### src/rtl/i2c_target_regfile.sv
// I2C target with a 16 x 8 register bank, auto-incrementing register pointer
// and a combinational local read port. SCL/SDA are sampled in the clk domain.
module i2c_target_regfile #(
  parameter logic [6:0] TARGET_ADDR = 7'h50,
  parameter logic [7:0] RESET_FILL  = 8'h00
) (
  input  logic       clk,
  input  logic       rst,
  input  logic       scl_in,
  input  logic       sda_in,
  output logic       sda_drive_low,
  input  logic [3:0] host_addr,
  output logic [7:0] host_rdata,
  output logic       busy,
  output logic       wr_strobe
);

  typedef enum logic [3:0] {
    IDLE, ADDR, ADDR_ACK, PTR, PTR_ACK, WDATA, WDATA_ACK, RDATA, RDATA_ACK
  } state_t;

  state_t     state;
  logic [2:0] bit_cnt;
  logic [7:0] shreg;
  logic       rw;
  logic       ack_ph;
  logic [3:0] ptr;
  logic [7:0] regs [16];

  logic scl_p0, scl_p1, scl_p2;
  logic sda_p0, sda_p1, sda_p2;

  // Two synchronizer stages (_p0, _p1) plus one history stage (_p2); idle-high on reset
  always_ff @(posedge clk) begin
    if (rst) begin
      scl_p0 <= 1'b1;
      scl_p1 <= 1'b1;
      scl_p2 <= 1'b1;
      sda_p0 <= 1'b1;
      sda_p1 <= 1'b1;
      sda_p2 <= 1'b1;
    end else begin
      scl_p0 <= scl_in;
      scl_p1 <= scl_p0;
      scl_p2 <= scl_p1;
      sda_p0 <= sda_in;
      sda_p1 <= sda_p0;
      sda_p2 <= sda_p1;
    end
  end

  // Edge and bus-condition detection on the synchronized levels
  logic scl_rise, scl_fall, sda_rise, sda_fall, start_cond, stop_cond;
  logic [7:0] rx_byte;

  assign scl_rise   = scl_p1 & ~scl_p2;
  assign scl_fall   = ~scl_p1 & scl_p2;
  assign sda_rise   = sda_p1 & ~sda_p2;
  assign sda_fall   = ~sda_p1 & sda_p2;
  assign start_cond = sda_fall & scl_p1;
  assign stop_cond  = sda_rise & scl_p1;
  assign rx_byte    = {shreg[6:0], sda_p1};

  assign host_rdata = regs[host_addr];

  // Protocol FSM: START/STOP override everything; ACK states use ack_ph to
  // separate "assert ACK on first fall" from "finish ACK on second fall".
  always_ff @(posedge clk) begin
    if (rst) begin
      state         <= IDLE;
      bit_cnt       <= 3'd7;
      ack_ph        <= 1'b0;
      ptr           <= 4'd0;
      sda_drive_low <= 1'b0;
      busy          <= 1'b0;
      wr_strobe     <= 1'b0;
      for (int i = 0; i < 16; i++) regs[i] <= RESET_FILL;
    end else begin
      wr_strobe <= 1'b0;
      if (stop_cond) begin
        state         <= IDLE;
        sda_drive_low <= 1'b0;
        busy          <= 1'b0;
      end else if (start_cond) begin
        state         <= ADDR;
        bit_cnt       <= 3'd7;
        sda_drive_low <= 1'b0;
      end else begin
        case (state)
          ADDR: if (scl_rise) begin
            shreg <= rx_byte;
            if (bit_cnt == 3'd0) begin
              if (rx_byte[7:1] == TARGET_ADDR) begin
                state  <= ADDR_ACK;
                rw     <= rx_byte[0];
                busy   <= 1'b1;
                ack_ph <= 1'b0;
              end else begin
                state <= IDLE;
                busy  <= 1'b0;
              end
            end else begin
              bit_cnt <= bit_cnt - 3'd1;
            end
          end
          ADDR_ACK, PTR_ACK, WDATA_ACK: if (scl_fall) begin
            if (!ack_ph) begin
              sda_drive_low <= 1'b1;
              ack_ph        <= 1'b1;
            end else begin
              ack_ph  <= 1'b0;
              bit_cnt <= 3'd7;
              if (state == ADDR_ACK && rw) begin
                shreg         <= regs[ptr];
                sda_drive_low <= ~regs[ptr][7];
                state         <= RDATA;
              end else begin
                sda_drive_low <= 1'b0;
                state         <= (state == ADDR_ACK) ? PTR : WDATA;
              end
            end
          end
          PTR: if (scl_rise) begin
            shreg <= rx_byte;
            if (bit_cnt == 3'd0) begin
              ptr    <= rx_byte[3:0];
              state  <= PTR_ACK;
              ack_ph <= 1'b0;
            end else begin
              bit_cnt <= bit_cnt - 3'd1;
            end
          end
          WDATA: if (scl_rise) begin
            shreg <= rx_byte;
            if (bit_cnt == 3'd0) begin
              regs[ptr] <= rx_byte;
              wr_strobe <= 1'b1;
              ptr       <= ptr + 4'd1;
              state     <= WDATA_ACK;
              ack_ph    <= 1'b0;
            end else begin
              bit_cnt <= bit_cnt - 3'd1;
            end
          end
          RDATA: if (scl_fall) begin
            if (bit_cnt == 3'd0) begin
              sda_drive_low <= 1'b0;
              ptr           <= ptr + 4'd1;
              state         <= RDATA_ACK;
              ack_ph        <= 1'b0;
            end else begin
              bit_cnt       <= bit_cnt - 3'd1;
              shreg         <= {shreg[6:0], 1'b0};
              sda_drive_low <= ~shreg[6];
            end
          end
          RDATA_ACK: begin
            if (!ack_ph) begin
              if (scl_rise) begin
                if (!sda_p1) begin
                  shreg  <= regs[ptr];
                  ack_ph <= 1'b1;
                end else begin
                  state <= IDLE;
                  busy  <= 1'b0;
                end
              end
            end else if (scl_fall) begin
              sda_drive_low <= ~shreg[7];
              bit_cnt       <= 3'd7;
              ack_ph        <= 1'b0;
              state         <= RDATA;
            end
          end
          default: ;
        endcase
      end
    end
  end

endmodule

### config.mk
export PLATFORM = asap7
export DESIGN_NAME = i2c_target_regfile
export DESIGN_NICKNAME = d
export VERILOG_FILES = /design/src/rtl/i2c_target_regfile.sv
export SDC_FILE = /design/constraint.sdc
export NUM_CORES = 1
export LEC_CHECK = 0
export BUFFER_PORTS_ARGS = -buffer_cell BUFx2_ASAP7_75t_R
export CAP_MARGIN = 25
export CORE_ASPECT_RATIO = 0.75
export CORE_UTILIZATION = 40
export CORNER = WC
export DETAILED_ROUTE_END_ITERATION = 16
export GPL_ROUTABILITY_DRIVEN = 0
export PLACE_DENSITY = 0.6
export SYNTH_ARGS = -nofsm -noshare
export SYNTH_HDL_FRONTEND = slang
export SYNTH_SLANG_ARGS = --single-unit
### constraint.sdc
# times in ps, capacitances in fF
create_clock -name clk -period 1390 [get_ports clk]
set_input_delay 208.5 -clock clk [delete_from_list [all_inputs] [get_ports clk]]
set_output_delay 208.5 -clock clk [all_outputs]
set_load 0.5 [all_outputs]
### asap7_excerpts/config.mk
# From asap7/config.mk (excerpt)
# The design's config.mk overrides what is set with ?=.
export DONT_USE_CELLS          = *x1p*_ASAP7* *xp*_ASAP7*
export DONT_USE_CELLS          += SDF* ICG*
export IO_PLACER_H             ?= M4
export IO_PLACER_V             ?= M5
export PLACE_DENSITY ?= 0.60
export MIN_ROUTING_LAYER       ?= M2
export MIN_CLK_ROUTING_LAYER   ?= M4
export MAX_ROUTING_LAYER       ?= M7
### asap7_excerpts/tech.lef
# From asap7/lef/asap7_tech_1x_201209.lef (excerpt)
LAYER M2
  TYPE ROUTING ;
  DIRECTION HORIZONTAL ;
  WIDTH 0.018 ;
  PITCH 0.045 0.036 ;
END M2
LAYER M3
  TYPE ROUTING ;
  DIRECTION VERTICAL ;
  PITCH 0.036 ;
  WIDTH 0.018 ;
END M3
LAYER M4
  TYPE ROUTING ;
  DIRECTION HORIZONTAL ;
  PITCH 0.048 ;
  WIDTH 0.024 ;
END M4
LAYER M5
  TYPE ROUTING ;
  DIRECTION VERTICAL ;
  PITCH 0.048 ;
  WIDTH 0.024 ;
END M5
LAYER M6
  TYPE ROUTING ;
  DIRECTION HORIZONTAL ;
  PITCH 0.064 ;
  WIDTH 0.032 ;
END M6
LAYER M7
  TYPE ROUTING ;
  DIRECTION VERTICAL ;
  PITCH 0.064 ;
  WIDTH 0.032 ;
  TYPE ROUTING ;
  DIRECTION VERTICAL ;
END M7
# From asap7/lef/asap7sc7p5t_28_R_1x_220121a.lef (excerpt)
SITE asap7sc7p5t
  CLASS CORE ;
  SIZE 0.054 BY 0.270 ;
END asap7sc7p5t
### asap7_excerpts/setRC.tcl
# From asap7/setRC.tcl (excerpt)
# kohm/um and fF/um, for estimates until the routed wires are extracted.
set_layer_rc -layer M2 -resistance 4.62311E-02 -capacitance 1.84542E-01
set_layer_rc -layer M3 -resistance 3.63251E-02 -capacitance 1.53955E-01
set_layer_rc -layer M4 -resistance 2.03083E-02 -capacitance 1.89434E-01
set_layer_rc -layer M5 -resistance 1.93005E-02 -capacitance 1.71593E-01
set_layer_rc -layer M6 -resistance 1.18619E-02 -capacitance 1.76146E-01
set_layer_rc -layer M7 -resistance 1.25311E-02 -capacitance 1.47030E-01
set_wire_rc -signal -resistance 3.23151E-02 -capacitance 1.73323E-01
set_wire_rc -clock -resistance 5.13971E-02 -capacitance 1.44549E-01
### asap7_excerpts/cells.lib
/* Excerpt of the cell library that the flow read, with its values unchanged. It holds, for a
   selection of cell families, the type with the most instances after synthesis (run 1). It also
   covers part of the worst setup path after synthesis (run 1). Some of that path's arcs have their
   delay table, in full. Where several tables fit an arc's edges, the slowest sets its delay; tables
   that set no delay on this path are left out. The other tables are samples, cut to their first
   index points. Units and nominal conditions, the same in each file, are given once. Other cells,
   attributes and tables are omitted. */
/* asap7/lib/NLDM/asap7sc7p5t_AO_RVT_SS_nldm_211120.lib.gz */
library (asap7sc7p5t_AO_RVT_SS_nldm_211120) {
  delay_model : table_lookup;
  capacitive_load_unit (1,ff);
  leakage_power_unit : "1pW";
  time_unit : "1ps";
  voltage_unit : "1V";
  nom_temperature : 100;
  nom_voltage : 0.63;
  operating_conditions (PVT_0P63V_100C) {
    process : 1;
    temperature : 100;
    voltage : 0.63;
  }
  lu_table_template (delay_template_7x7_x1) {
    variable_1 : input_net_transition;
    variable_2 : total_output_net_capacitance;
  }
  cell (AO21x1_ASAP7_75t_R) {
    area : 0.08748;
    pin (Y) {
      direction : output;
      function : "(A1 * A2) + (B)";
      timing () {
        related_pin : "B";
        timing_sense : positive_unate;
        timing_type : combinational;
        when : "(!A1 * A2)";
        cell_fall (delay_template_7x7_x1) {
          index_1 ("5, 10, 20, 40, 80, 160, 320");
          index_2 ("0.72, 1.44, 2.88, 5.76, 11.52, 23.04, 46.08");
          values ( \
            "31.2939, 35.9284, 43.8623, 58.3496, 86.4216, 142.189, 253.517", \
            "32.5565, 37.1781, 45.1118, 59.6041, 87.6796, 143.442, 254.774", \
            "34.9007, 39.5338, 47.4676, 61.9615, 90.0488, 145.816, 257.153", \
            "39.6074, 44.2429, 52.202, 66.7101, 94.7986, 150.574, 261.908", \
            "46.4002, 51.3717, 59.6695, 74.382, 102.516, 158.295, 269.628", \
            "56.1711, 61.4026, 69.9784, 84.9869, 113.421, 169.265, 280.581", \
            "69.7435, 75.4813, 84.6152, 100.108, 128.731, 184.926, 296.471" \
          );
        }
      }
    }
    pin (A1) {
      direction : input;
      capacitance : 0.514506;
    }
    pin (A2) {
      direction : input;
      capacitance : 0.528252;
    }
    pin (B) {
      direction : input;
      capacitance : 0.529141;
    }
  }
}
/* asap7/lib/NLDM/asap7sc7p5t_INVBUF_RVT_SS_nldm_220122.lib.gz */
library (asap7sc7p5t_INVBUF_RVT_SS_nldm_211120) {
  lu_table_template (delay_template_7x7_x1) {
    variable_1 : input_net_transition;
    variable_2 : total_output_net_capacitance;
  }
  cell (BUFx2_ASAP7_75t_R) {
    area : 0.0729;
    pin (Y) {
      direction : output;
      function : "A";
      timing () {
        related_pin : "A";
        timing_sense : positive_unate;
        timing_type : combinational;
        cell_rise (delay_template_7x7_x1) {
          index_1 ("5, 10, 20, 40, 80, 160, 320");
          index_2 ("1.44, 2.88, 5.76, 11.52, 23.04, 46.08, 92.16");
          values ( \
            "24.4071, 29.7048, 39.3654, 58.0474, 95.0163, 168.819, 316.285", \
            "26.3042, 31.6256, 41.1868, 59.9505, 96.839, 170.67, 318.201", \
            "29.897, 35.1704, 44.8399, 63.53, 100.531, 174.337, 321.807", \
            "36.702, 41.9959, 51.6744, 70.2806, 107.291, 181.112, 328.579", \
            "46.8935, 52.3365, 62.1418, 80.8792, 117.768, 191.583, 339.081", \
            "60.9308, 66.7068, 76.5867, 95.437, 132.318, 205.994, 353.48", \
            "79.8397, 86.3696, 96.8407, 115.442, 152.355, 226.391, 373.977" \
          );
        }
      }
    }
    pin (A) {
      direction : input;
      capacitance : 0.5065;
    }
  }
}
/* asap7/lib/NLDM/asap7sc7p5t_OA_RVT_SS_nldm_211120.lib.gz */
library (asap7sc7p5t_OA_RVT_SS_nldm_211120) {
  cell (OAI21x1_ASAP7_75t_R) {
    area : 0.11664;
    leakage_power () {
      value : 1909.21;
    }
    pin (Y) {
      direction : output;
      function : "(!A1 * !A2) + (!B)";
    }
    pin (A1) {
      direction : input;
      capacitance : 1.02824;
    }
    pin (A2) {
      direction : input;
      capacitance : 0.874367;
    }
    pin (B) {
      direction : input;
      capacitance : 1.16756;
    }
  }
}
/* asap7/lib/NLDM/asap7sc7p5t_SEQ_RVT_SS_nldm_220123.lib */
library (asap7sc7p5t_SEQ_RVT_SS_nldm_220123) {
  power_lut_template (passive_power_template_7x1) {
    variable_1 : input_transition_time;
  }
  cell (DFFHQNx1_ASAP7_75t_R) {
    area : 0.2916;
    leakage_power () {
      value : 3148.24;
    }
    pin (QN) {
      direction : output;
      function : "IQN";
    }
    pin (CLK) {
      direction : input;
      capacitance : 0.446638;
      internal_power () {
        when : "(!D * !QN)";
        fall_power (passive_power_template_7x1) {
          index_1 ("5, 10, 20");
          values ( \
            "0.451302, 0.449199, 0.445102" \
          );
        }
      }
    }
    pin (D) {
      direction : input;
      capacitance : 0.524726;
    }
    ff (IQN,IQNN) {
      clocked_on : "CLK";
      next_state : "!D";
    }
  }
}
/* asap7/lib/NLDM/asap7sc7p5t_SIMPLE_RVT_SS_nldm_211120.lib.gz */
library (asap7sc7p5t_SIMPLE_RVT_SS_nldm_211120) {
  power_lut_template (power_template_7x7_x1) {
    variable_1 : input_transition_time;
    variable_2 : total_output_net_capacitance;
  }
  cell (NAND2x1_ASAP7_75t_R) {
    area : 0.08748;
    leakage_power () {
      value : 1019.9;
    }
    pin (Y) {
      direction : output;
      function : "(!A) + (!B)";
    }
    pin (A) {
      direction : input;
      capacitance : 0.924899;
    }
    pin (B) {
      direction : input;
      capacitance : 0.924444;
    }
  }
  cell (OR3x1_ASAP7_75t_R) {
    area : 0.08748;
    leakage_power () {
      value : 1201.74;
    }
    pin (Y) {
      direction : output;
      function : "(A) + (B) + (C)";
      internal_power () {
        related_pin : "C";
        rise_power (power_template_7x7_x1) {
          index_1 ("5, 10");
          index_2 ("0.72, 1.44, 2.88");
          values ( \
            "0.078748, 0.0815725, 0.0838004", \
            "0.077174, 0.0799994, 0.0823772" \
          );
        }
      }
    }
    pin (A) {
      direction : input;
      capacitance : 0.549179;
    }
    pin (B) {
      direction : input;
      capacitance : 0.510903;
    }
    pin (C) {
      direction : input;
      capacitance : 0.511424;
    }
  }
}
[Use of the excerpt's cells after synthesis (run 1)]
Cells by type
  OR3x1: count 191, area of all instances 16.709 µm²
  DFFHQNx1: count 162, area of all instances 47.239 µm²
  OAI21x1: count 134, area of all instances 15.630 µm²
  NAND2x1: count 128, area of all instances 11.197 µm²
  BUFx2: count 94, area of all instances 6.853 µm²
  AO21x1: count 74, area of all instances 6.474 µm²
  types not in the excerpt (36): count 456, area of all instances 45.315 µm²
  all cells: count 1239, area of all instances 149.416 µm²

[Worst setup path after synthesis (run 1), arc by arc]
Ideal clock, no wire load.
Launch
  path type: input to output
  arrival at the input port: 208.5 ps
Arcs
  BUFx2: arc A->Y, edges rise->rise, input slew 0.0 ps, output load 6.81 fF, arc delay 40.9 ps
  INVx1: arc A->Y, edges rise->fall, input slew 53.6 ps, output load 5.82 fF, arc delay 51.4 ps
  BUFx2: arc A->Y, edges fall->fall, input slew 65.4 ps, output load 3.80 fF, arc delay 54.5 ps
  OA211x2: arc A2->Y, edges fall->fall, input slew 27.8 ps, output load 0.51 fF, arc delay 50.8 ps
  OR3x1: arc B->Y, edges fall->fall, input slew 19.7 ps, output load 0.36 fF, arc delay 42.8 ps
  OA211x2: arc B->Y, edges fall->fall, input slew 15.3 ps, output load 0.53 fF, arc delay 52.1 ps
  AO21x1: arc B->Y, edges fall->fall, input slew 19.9 ps, output load 0.50 fF, arc delay 33.5 ps
At the end point
  arrival time: 534.5 ps
  required time: 1181.5 ps
  setup slack: 647.0 ps

==> results of run 1 <==
==> how the worst min path moves through the flow <==
stage | startpoint | cells past startpoint | end | slack (ps)
floorplan | scl_p0 | 1 | scl_p1 | 67
global placement | scl_p0 | 1 | scl_p1 | 68
detailed placement | scl_p0 | 1 | scl_p1 | 69
CTS | scl_p0 | 1 | scl_p1 | 69
global route | sda_p0 | 1 | sda_p1 | 71
finish | scl_p0 | 1 | scl_p1 | 68
==> where the power goes <==
group	internal, mW	switching, mW	leakage, nW
registers	0.118	0.0277	422
logic	0.0443	0.0468	1560
clock network	0.0912	0.0489	171
total	0.254	0.123	2150
==> cells by family (layout without fill, tap and decap cells) <==
family          after synthesis  after routing
simple gates                446            446
compound gates              395            395
buf+inv                     234            176
flops                       162            162
xor+xnor                      2              2
==> layer usage <==
layer  up-vias  GRT usage, %  wire length, µm
M1        4185             -                -
M2        6443          29.1             1760
M3         859          17.4             1650
M4          50          3.56              490
M5          10          1.60               39
M6           0         0.162               11
M7           -             0                0
==> registers in the layout (all words and copies together) (netlist names), named ones only <==
signal,flops
scl_p1,1
wr_strobe,1
bit_cnt,3
shreg,8
ack_ph,1
sda_p1,1
busy,1
scl_p0,1
sda_p2,1
ptr,4
sda_p0,1
scl_p2,1
sda_drive_low,1
regs,128
state,4
rw,1
==> worst reg2reg max path, stage by stage (launching register included) <==
cell	delay (ps)
DFFHQNx2	153
XOR2x2	83
OR5x1	76
OR4x1	139
NOR2x2	89
OR3x1	65
OAI21x1	15
==> metrics by stage <==
step | cell area, µm² | utilization, %
floorplan | 149 | -
global placement | 145 | 39.5
detailed placement | 145 | 39.5
CTS | 153 | 41.7
global route | 153 | 41.7
finish | 153 | 41.7
==> Yosys cell counts (all sizes together) (2+ instances only) <==
master	number	area (µm²)
OR3	191	16.7
DFFHQN	162	47.2
OAI21	134	15.6
NAND2	128	11.2
OA211	124	14.5
BUF	117	10.4
INV	117	5.15
AO21	74	6.47
NOR2	45	4.40
OR2	22	2.45
OA21	21	2.14
AND3	20	1.75
AND2	13	1.14
AOI21	13	1.52
OR4	11	1.12
AO22	9	1.20
OR5	7	0.816
AO32	5	0.583
AND5	4	0.991
AO221	4	0.583
AO211	2	0.467
AOI221	2	0.408
NAND3	2	0.452
NOR3	2	0.321
OA31	2	0.437
XOR2	2	0.321
==> cell type report <==
cell class	count	area share, %
clock inverters	6	0.391
multi-input cells	843	56.7
flip-flops and latches	162	31.0
clock buffers	26	4.85
well taps	122	2.33
repair buffers	27	1.38
inverters	117	3.37
==> results.yml, run 1 <==
status:
  run_status: "finished clean"
finish:
  multi_input_area_um2: 86.6
  nNetsFinal: 1176
  final_cells: 1303
  antenna_cells: 0
  final_common_cell: "OR3x1"
  final_cell_mix: "OR3x1 (191), DFFHQNx1 (152), OAI21x1 (134)"
  nFillCells: 1774
  regArea_um2: 47.4
  drive_gt1_share_pct: 23.2
  area_growth_pct: 2.29
drt:
  drtAntennaViolNets: 0
  drc: 0
  vias: 11500
  detail_route.iter0.violations: 353
  first_pass_iters: 4
  drt-vias-per-instance: 8.86
  wl_per_cell_um: 3.03
  totalWireLength_mm: 3.95
synth:
  synth_nets: 1247
  synth_adder_area_share_pct: 0
  ys_ff_latch: 162
  yosys.area_share.simple_pct: 27.8
  synth_compound_area_share_pct: 30.0
  ys_warn_count: 1
  synth_cell_types: 42
  synth_area_per_cell_um2: 0.121
  synth_comb_area_leader: "compound AO/OA/AOI/OAI gates"
  synth_xor_area_share_pct: 0.215
  synth_cells: 1239
  async_reset_ff_share_pct: 0
  synth.yosys.seq_area_share_pct: 31.6
  synth_flop_cell: "DFFHQNx1"
  synth_area_um2: 149
critical_path:
  crit_end: "host_rdata[2]"
  crit_slowest_cell: "BUFx2"
  r2r_end: "regs[13][2]"
  path_delay_family: "buffers and inverters"
  critPathArrivalTime_ps: 727
  crit_type: "primary input to primary output"
  required_ps: 1182
  rrSetupSlack_ps: 735
  path_cells: "BUFx3 > BUFx2 > NAND2x1 > OA211x2 > AO21x1 > OA211x2 > AO21x1 > BUFx2"
  startpoint: "host_addr[1]"
  path_buf_inv: 3
  r2r.worst_path.cells: 6
  cp_max_fo: 51
  start_kind: "primary input"
  end_kind: "primary output"
  crit_cells: 8
  slowest_delay_ps: 152
  worstReg2RegStart: "sda_p1"
die:
  dieArea_um2: 456
  row_count: 61
  core_area_um2: 366
  initial_core_util_pct: 40.8
  die_y_um: 18.7
  ioPinCount: 19
  die_width_um: 24.3
clock_tree:
  clock-sinks: 162
  hold_buffers: 0
  insertion_delay_ps: 118
  cts_post_setup_buffers_inserted: 0
  clockRootBuffer: "BUFx8"
  clk_path_buf_depth: 2
  cts_tree: "done"
  htreeDepth: 4
  numCtsBuffers: 17
  clkTransAtPathRegs_ps: 19
  postCtsResizedCells: 0
timing:
  fin_crit_ps: 936
  whs_ps: 68.3
  fin_skew_ps: 10.6
  finalSetupViolations: 0
  finalMaxSlewViolations: 0
  fin_ws_ps: 454
  fmax_ghz: 1.07
  finalHoldViolations: 0
  rsz0062_at_grt: "no"
  tightest_slew_ps: 310
  setup_tns_ps: 0
  min_period_over_period_pct: 67.3
  maxSlewHeadroom_pct: 3.04
global_route:
  overflow: 0
  grt_usage_pct: 10.5
  grt_pass1_vias: 9583
  grt_start_max_net_pins: 92
  grt_pass1_wl_mm: 5.77
power_and_ir_drop:
  total_power_mw: 0.380
  leakage_nw: 2150
  pwr_density_cell_nw_per_um2: 2480
  irDropWorstVdd_v: 0.00100
flow_run:
  cap_violations: 0
place:
  pre_cts_ws_ps: 462
  io_buffers: 18
  dpl.hpwl_mm: 2.67
  dp_cells: 1271
hold_path:
  hp-class: "register to register"
Power figures use the tool's default switching activity.
==> run 2, diff against run 1 <==
- PLACE_DENSITY: 0.6 -> 0.62
- clock period: 1390 -> 845 ps (I/O delays scaled with it)
==> results.yml, run 2 (synthesis results as in run 1) <==
flow_run:
  cap_violations: 0
power_and_ir_drop:
  leakage_nw: 2150
  irDropWorstVdd_v: 0.00171
  pwr_density_cell_nw_per_um2: 4040
  total_power_mw: 0.618
timing:
  whs_ps: 46.2
  rsz0062_at_grt: "no"
  fin_crit_ps: 681
  fmax_ghz: 1.47
  min_period_over_period_pct: 80.6
  fin_ws_ps: 164
  setup_tns_ps: 0
  finalMaxSlewViolations: 0
  fin_skew_ps: 10.5
  finalSetupViolations: 0
  tightest_slew_ps: 269
  maxSlewHeadroom_pct: 15.8
  finalHoldViolations: 0
place:
  io_buffers: 18
  dpl.hpwl_mm: 2.61
  pre_cts_ws_ps: 174
clock_tree:
  numCtsBuffers: 17
  hold_buffers: 0
  clock-sinks: 162
  cts_tree: "done"
  htreeDepth: 4
  cts_post_setup_buffers_inserted: 0
  insertion_delay_ps: 116
  clockRootBuffer: "BUFx8"
  postCtsResizedCells: 0
  clkTransAtPathRegs_ps: 20
  clk_path_buf_depth: 2
die:
  core_area_um2: 366
  die_width_um: 24.3
  initial_core_util_pct: 40.8
  ioPinCount: 19
  row_count: 61
  dieArea_um2: 456
  die_y_um: 18.7
critical_path:
  critPathArrivalTime_ps: 555
  crit_type: "primary input to primary output"
  cp_max_fo: 29
  start_kind: "primary input"
  rrSetupSlack_ps: 227
  required_ps: 718
  end_kind: "primary output"
drt:
  drt-m2-wl_mm: 1.67
  drtAntennaViolNets: 0
  drt-vias-per-instance: 8.78
  wl_per_cell_um: 3.00
  detail_route.iter0.violations: 340
  m4_wirelength_um: 503
  drc: 0
  wl_m3_mm: 1.68
  totalWireLength_mm: 3.92
  first_pass_iters: 4
  vias: 11500
finish:
  drive_gt1_share_pct: 23.5
  regMostFlops: "regs"
  multi_input_area_um2: 86.6
  largest_register_ffs: 128
  final_cell_mix: "OR3x1 (191), DFFHQNx1 (152), OAI21x1 (134)"
  final_common_cell: "OR3x1"
  finish.utilization_pct: 41.8
  area_growth_pct: 2.39
  nNetsFinal: 1180
  regArea_um2: 47.4
  antenna_cells: 0
  reg_top3: "regs: 128 flops, shreg: 8 flops"
  nFillCells: 1799
global_route:
  grt_start_max_net_pins: 92
  overflow: 0
  grt_pass1_vias: 9659
  grt_pass1_wl_mm: 5.73
  grt_usage_pct: 10.3
status:
  run_status: "finished clean"
hold_path:
  hp-class: "primary input to register"
run 2: cell types whose count changed in the layout (fill, tap and decap cells not counted):
cell	previous run	this run
INVx5	4	2
BUFx5	2	4
INVx3	1	3
INVx6	1	2
BUFx10	2	3
BUFx3	2	3
BUFx24	3	2
run 2: worst max-delay path, cell delays in order:
cell and delay, ps:
BUFx3 39, BUFx2 104, NAND2x1 26, OA211x2 60, OR3x1 51, OA211x2 57
AO21x1 43, BUFx2 34
run 2: path summary, 6_finish.rpt:
kind           startpoint  cells after the start       endpoint
min                scl_in                      2         scl_p0
max          host_addr[1]                      8  host_rdata[4]
max reg2reg    bit_cnt[0]                      6     regs[9][7]
min reg2reg        scl_p0                      1         scl_p1
run 2: cell type report:
class | instances | share of cell area [%]
clock buffers | 25 | 4.64
multi-input cells | 843 | 56.6
inverters | 117 | 3.36
well taps | 122 | 2.33
flip-flops and latches | 162 | 31.0
repair buffers | 31 | 1.64
clock inverters | 7 | 0.429
run 2: through the flow:
step | instances | instance area (µm²)
floorplan | 1239 | 149
global placement | 1275 | 145
detailed placement | 1275 | 145
CTS | 1307 | 153
global route | 1307 | 153
finish | 1307 | 153
run 2: power breakdown:
group          switching [mW]  internal (mW)  leakage, nW  total [mW]
sequential             0.0421          0.195          422       0.237
clock                  0.0811          0.144          165       0.225
combinational          0.0807         0.0730         1560       0.155
total                   0.204          0.412         2150       0.618
run 2: metal layers:
layer	up-vias	GRT usage (%)	share of wire, %
M3	876	17.9	43
M1	4193	-	-
M2	6343	27.9	43
M7	-	0	0.026
M5	2	1.82	1.5
M4	59	3.20	13
M6	2	0	0
==> run 3, diff against run 2 <==
- ABC_AREA: unset -> 1
- clock period: 845 -> 600 ps (I/O delays scaled with it)
==> results.yml, run 3 <==
status:
  run_status: "finished clean"
power_and_ir_drop:
  pwr_density_cell_nw_per_um2: 5290
  irDropWorstVdd_v: 0.00210
  leakage_nw: 2120
  total_power_mw: 0.859
clock_tree:
  postCtsResizedCells: 0
  insertion_delay_ps: 118
  hold_buffers: 0
  numCtsBuffers: 17
  htreeDepth: 4
  cts_post_setup_buffers_inserted: 0
  clkTransAtPathRegs_ps: 21
  clock-sinks: 162
  cts_tree: "done"
  clockRootBuffer: "BUFx8"
  clk_path_buf_depth: 2
flow_run:
  cap_violations: 0
synth:
  synth_area_per_cell_um2: 0.126
  synth_cells: 1216
  yosysMostFrequentCell: "OAI21x1"
  synth_common_cells: "OAI21x1 (171), DFFHQNx1 (162), AO21x1 (149)"
  synth.yosys.seq_area_share_pct: 30.9
  async_reset_ff_share_pct: 0
  synth_top_area_share_pct: 30.9
  synthTopCellsByArea: "DFFHQNx1 (31%), OAI21x1 (13%), AO21x1 (8.5%)"
  synth_area_um2: 153
  ys_warn_count: 1
  synth_cell_types: 32
  ys_ff_latch: 162
  yosys.area.top_type: "DFFHQNx1"
  synth_nets: 1224
  synth_flop_cell: "DFFHQNx1"
finish:
  nNetsFinal: 1220
  antenna_cells: 0
  reg_top3: "regs: 128 flops, shreg: 8 flops"
  nFillCells: 1828
  regMostFlops: "regs"
  final_cell_mix: "OAI21x1 (171), DFFHQNx1 (160), AO21x1 (149)"
  area_growth_pct: 6.11
  largest_register_ffs: 128
  drive_gt1_share_pct: 17.9
  final_common_cell: "OAI21x1"
timing:
  finalHoldViolations: 0
  rsz0062_at_grt: "no"
  finalSetupViolations: 0
  tightest_slew_ps: 272
  fin_crit_ps: 555
  min_period_over_period_pct: 92.5
  setup_tns_ps: 0
  fin_ws_ps: 45.3
  maxSlewHeadroom_pct: 14.9
  fin_skew_ps: 10.9
  finalMaxSlewViolations: 0
  whs_ps: 11.4
  fmax_ghz: 1.80
global_route:
  overflow: 0
  grt_pass1_vias: 9594
  grt_usage_pct: 10.6
  grt_pass1_wl_mm: 5.97
  grt_start_max_net_pins: 51
hold_path:
  hp-class: "primary input to register"
critical_path:
  start_kind: "register"
  required_ps: 686
  crit_type: "register to register"
  end_kind: "register"
  cp_max_fo: 17
  critPathArrivalTime_ps: 641
die:
  die_width_um: 24.6
  die_y_um: 18.9
  ioPinCount: 19
  row_count: 62
  dieArea_um2: 465
  initial_core_util_pct: 40.5
  core_area_um2: 377
drt:
  drc: 0
  vias: 11300
  totalWireLength_mm: 4.03
  m4_wirelength_um: 499
  first_pass_iters: 6
  drt-vias-per-instance: 8.36
  wl_per_cell_um: 2.99
  drt-m2-wl_mm: 1.73
  drtAntennaViolNets: 0
  wl_m3_mm: 1.76
  detail_route.iter0.violations: 194
place:
  dpl.hpwl_mm: 2.86
  io_buffers: 18
  pre_cts_ws_ps: 59.5
[run 3: cell count changes in the layout (fill, tap and decap cells not counted), sizes merged, moves of 33 or more]
cell,delta
NAND3,+71
OAI21,+37
AO21,+75
BUF,+35
OR3,-171
OAI22,+33
OA211,-124
AOI21,+93
[run 3: final timing paths]
| check | startpoint | slack (ps) | end | cells past startpoint |
|---|---|---|---|---|
| max | bit_cnt[0] | 45 | regs[2][2] | 8 |
| min | scl_in | 11 | scl_p0 | 2 |
| max reg2reg | bit_cnt[0] | 45 | regs[2][2] | 8 |
| min reg2reg | sda_p0 | 67 | sda_p1 | 1 |
[run 3: cells by family after synthesis]
logic type                after synthesis  share of synthesized area (%)
AOI/OAI and AO/OA                     505                           36.1
xor gates and xnor gates                4                          0.420
buffers and inverters                 197                           7.99
DFF                                   162                           30.9
and+or+nand+nor                       348                           24.5
[run 3: worst max-delay path: stages (launching register included)]
cell and delay [ps]:
DFFHQNx1 106, AND2x4 48, NAND2x1 47, NOR2x2 52, NAND2x2 39, NOR2x2 37
AND2x4 62, AO21x1 93, OAI21x1 31
[run 3: routing by layer]
layer / share of wire, % / vias up / track usage (%)
M5: 1.1 / 0 / 1.61
M3: 44 / 738 / 18.5
M6: 0 / 0 / 0
M1: - / 4131 / -
M7: 0 / - / 0
M2: 43 / 6354 / 28.3
M4: 12 / 45 / 3.28
[run 3: area by class of cell]
cell class / instances / area (µm²) / area share [%]
multi-input cells: 857 / 93.4 / 57.6
flip-flops and latches: 162 / 47.3 / 29.2
clock buffers: 23 / 6.69 / 4.13
repair buffers: 68 / 5.57 / 3.43
inverters: 106 / 4.87 / 3.00
well taps: 124 / 3.62 / 2.23
clock inverters: 8 / 0.758 / 0.468
[run 3: metrics by stage]
stage | cells | utilization, % | instance area [µm²]
6_report | 1348 | 43.0 | 162
4_1_cts | 1348 | 43.0 | 162
3_3_place_gp | 1317 | 41.0 | 155
2_1_floorplan | 1216 | - | 153
5_1_grt | 1348 | 43.0 | 162
3_5_place_dp | 1317 | 41.0 | 155
[run 3: power breakdown]
part           switching [mW]  total, mW  internal (mW)
clock network           0.115      0.307          0.193
registers              0.0217      0.293          0.271
logic                   0.170      0.258         0.0865
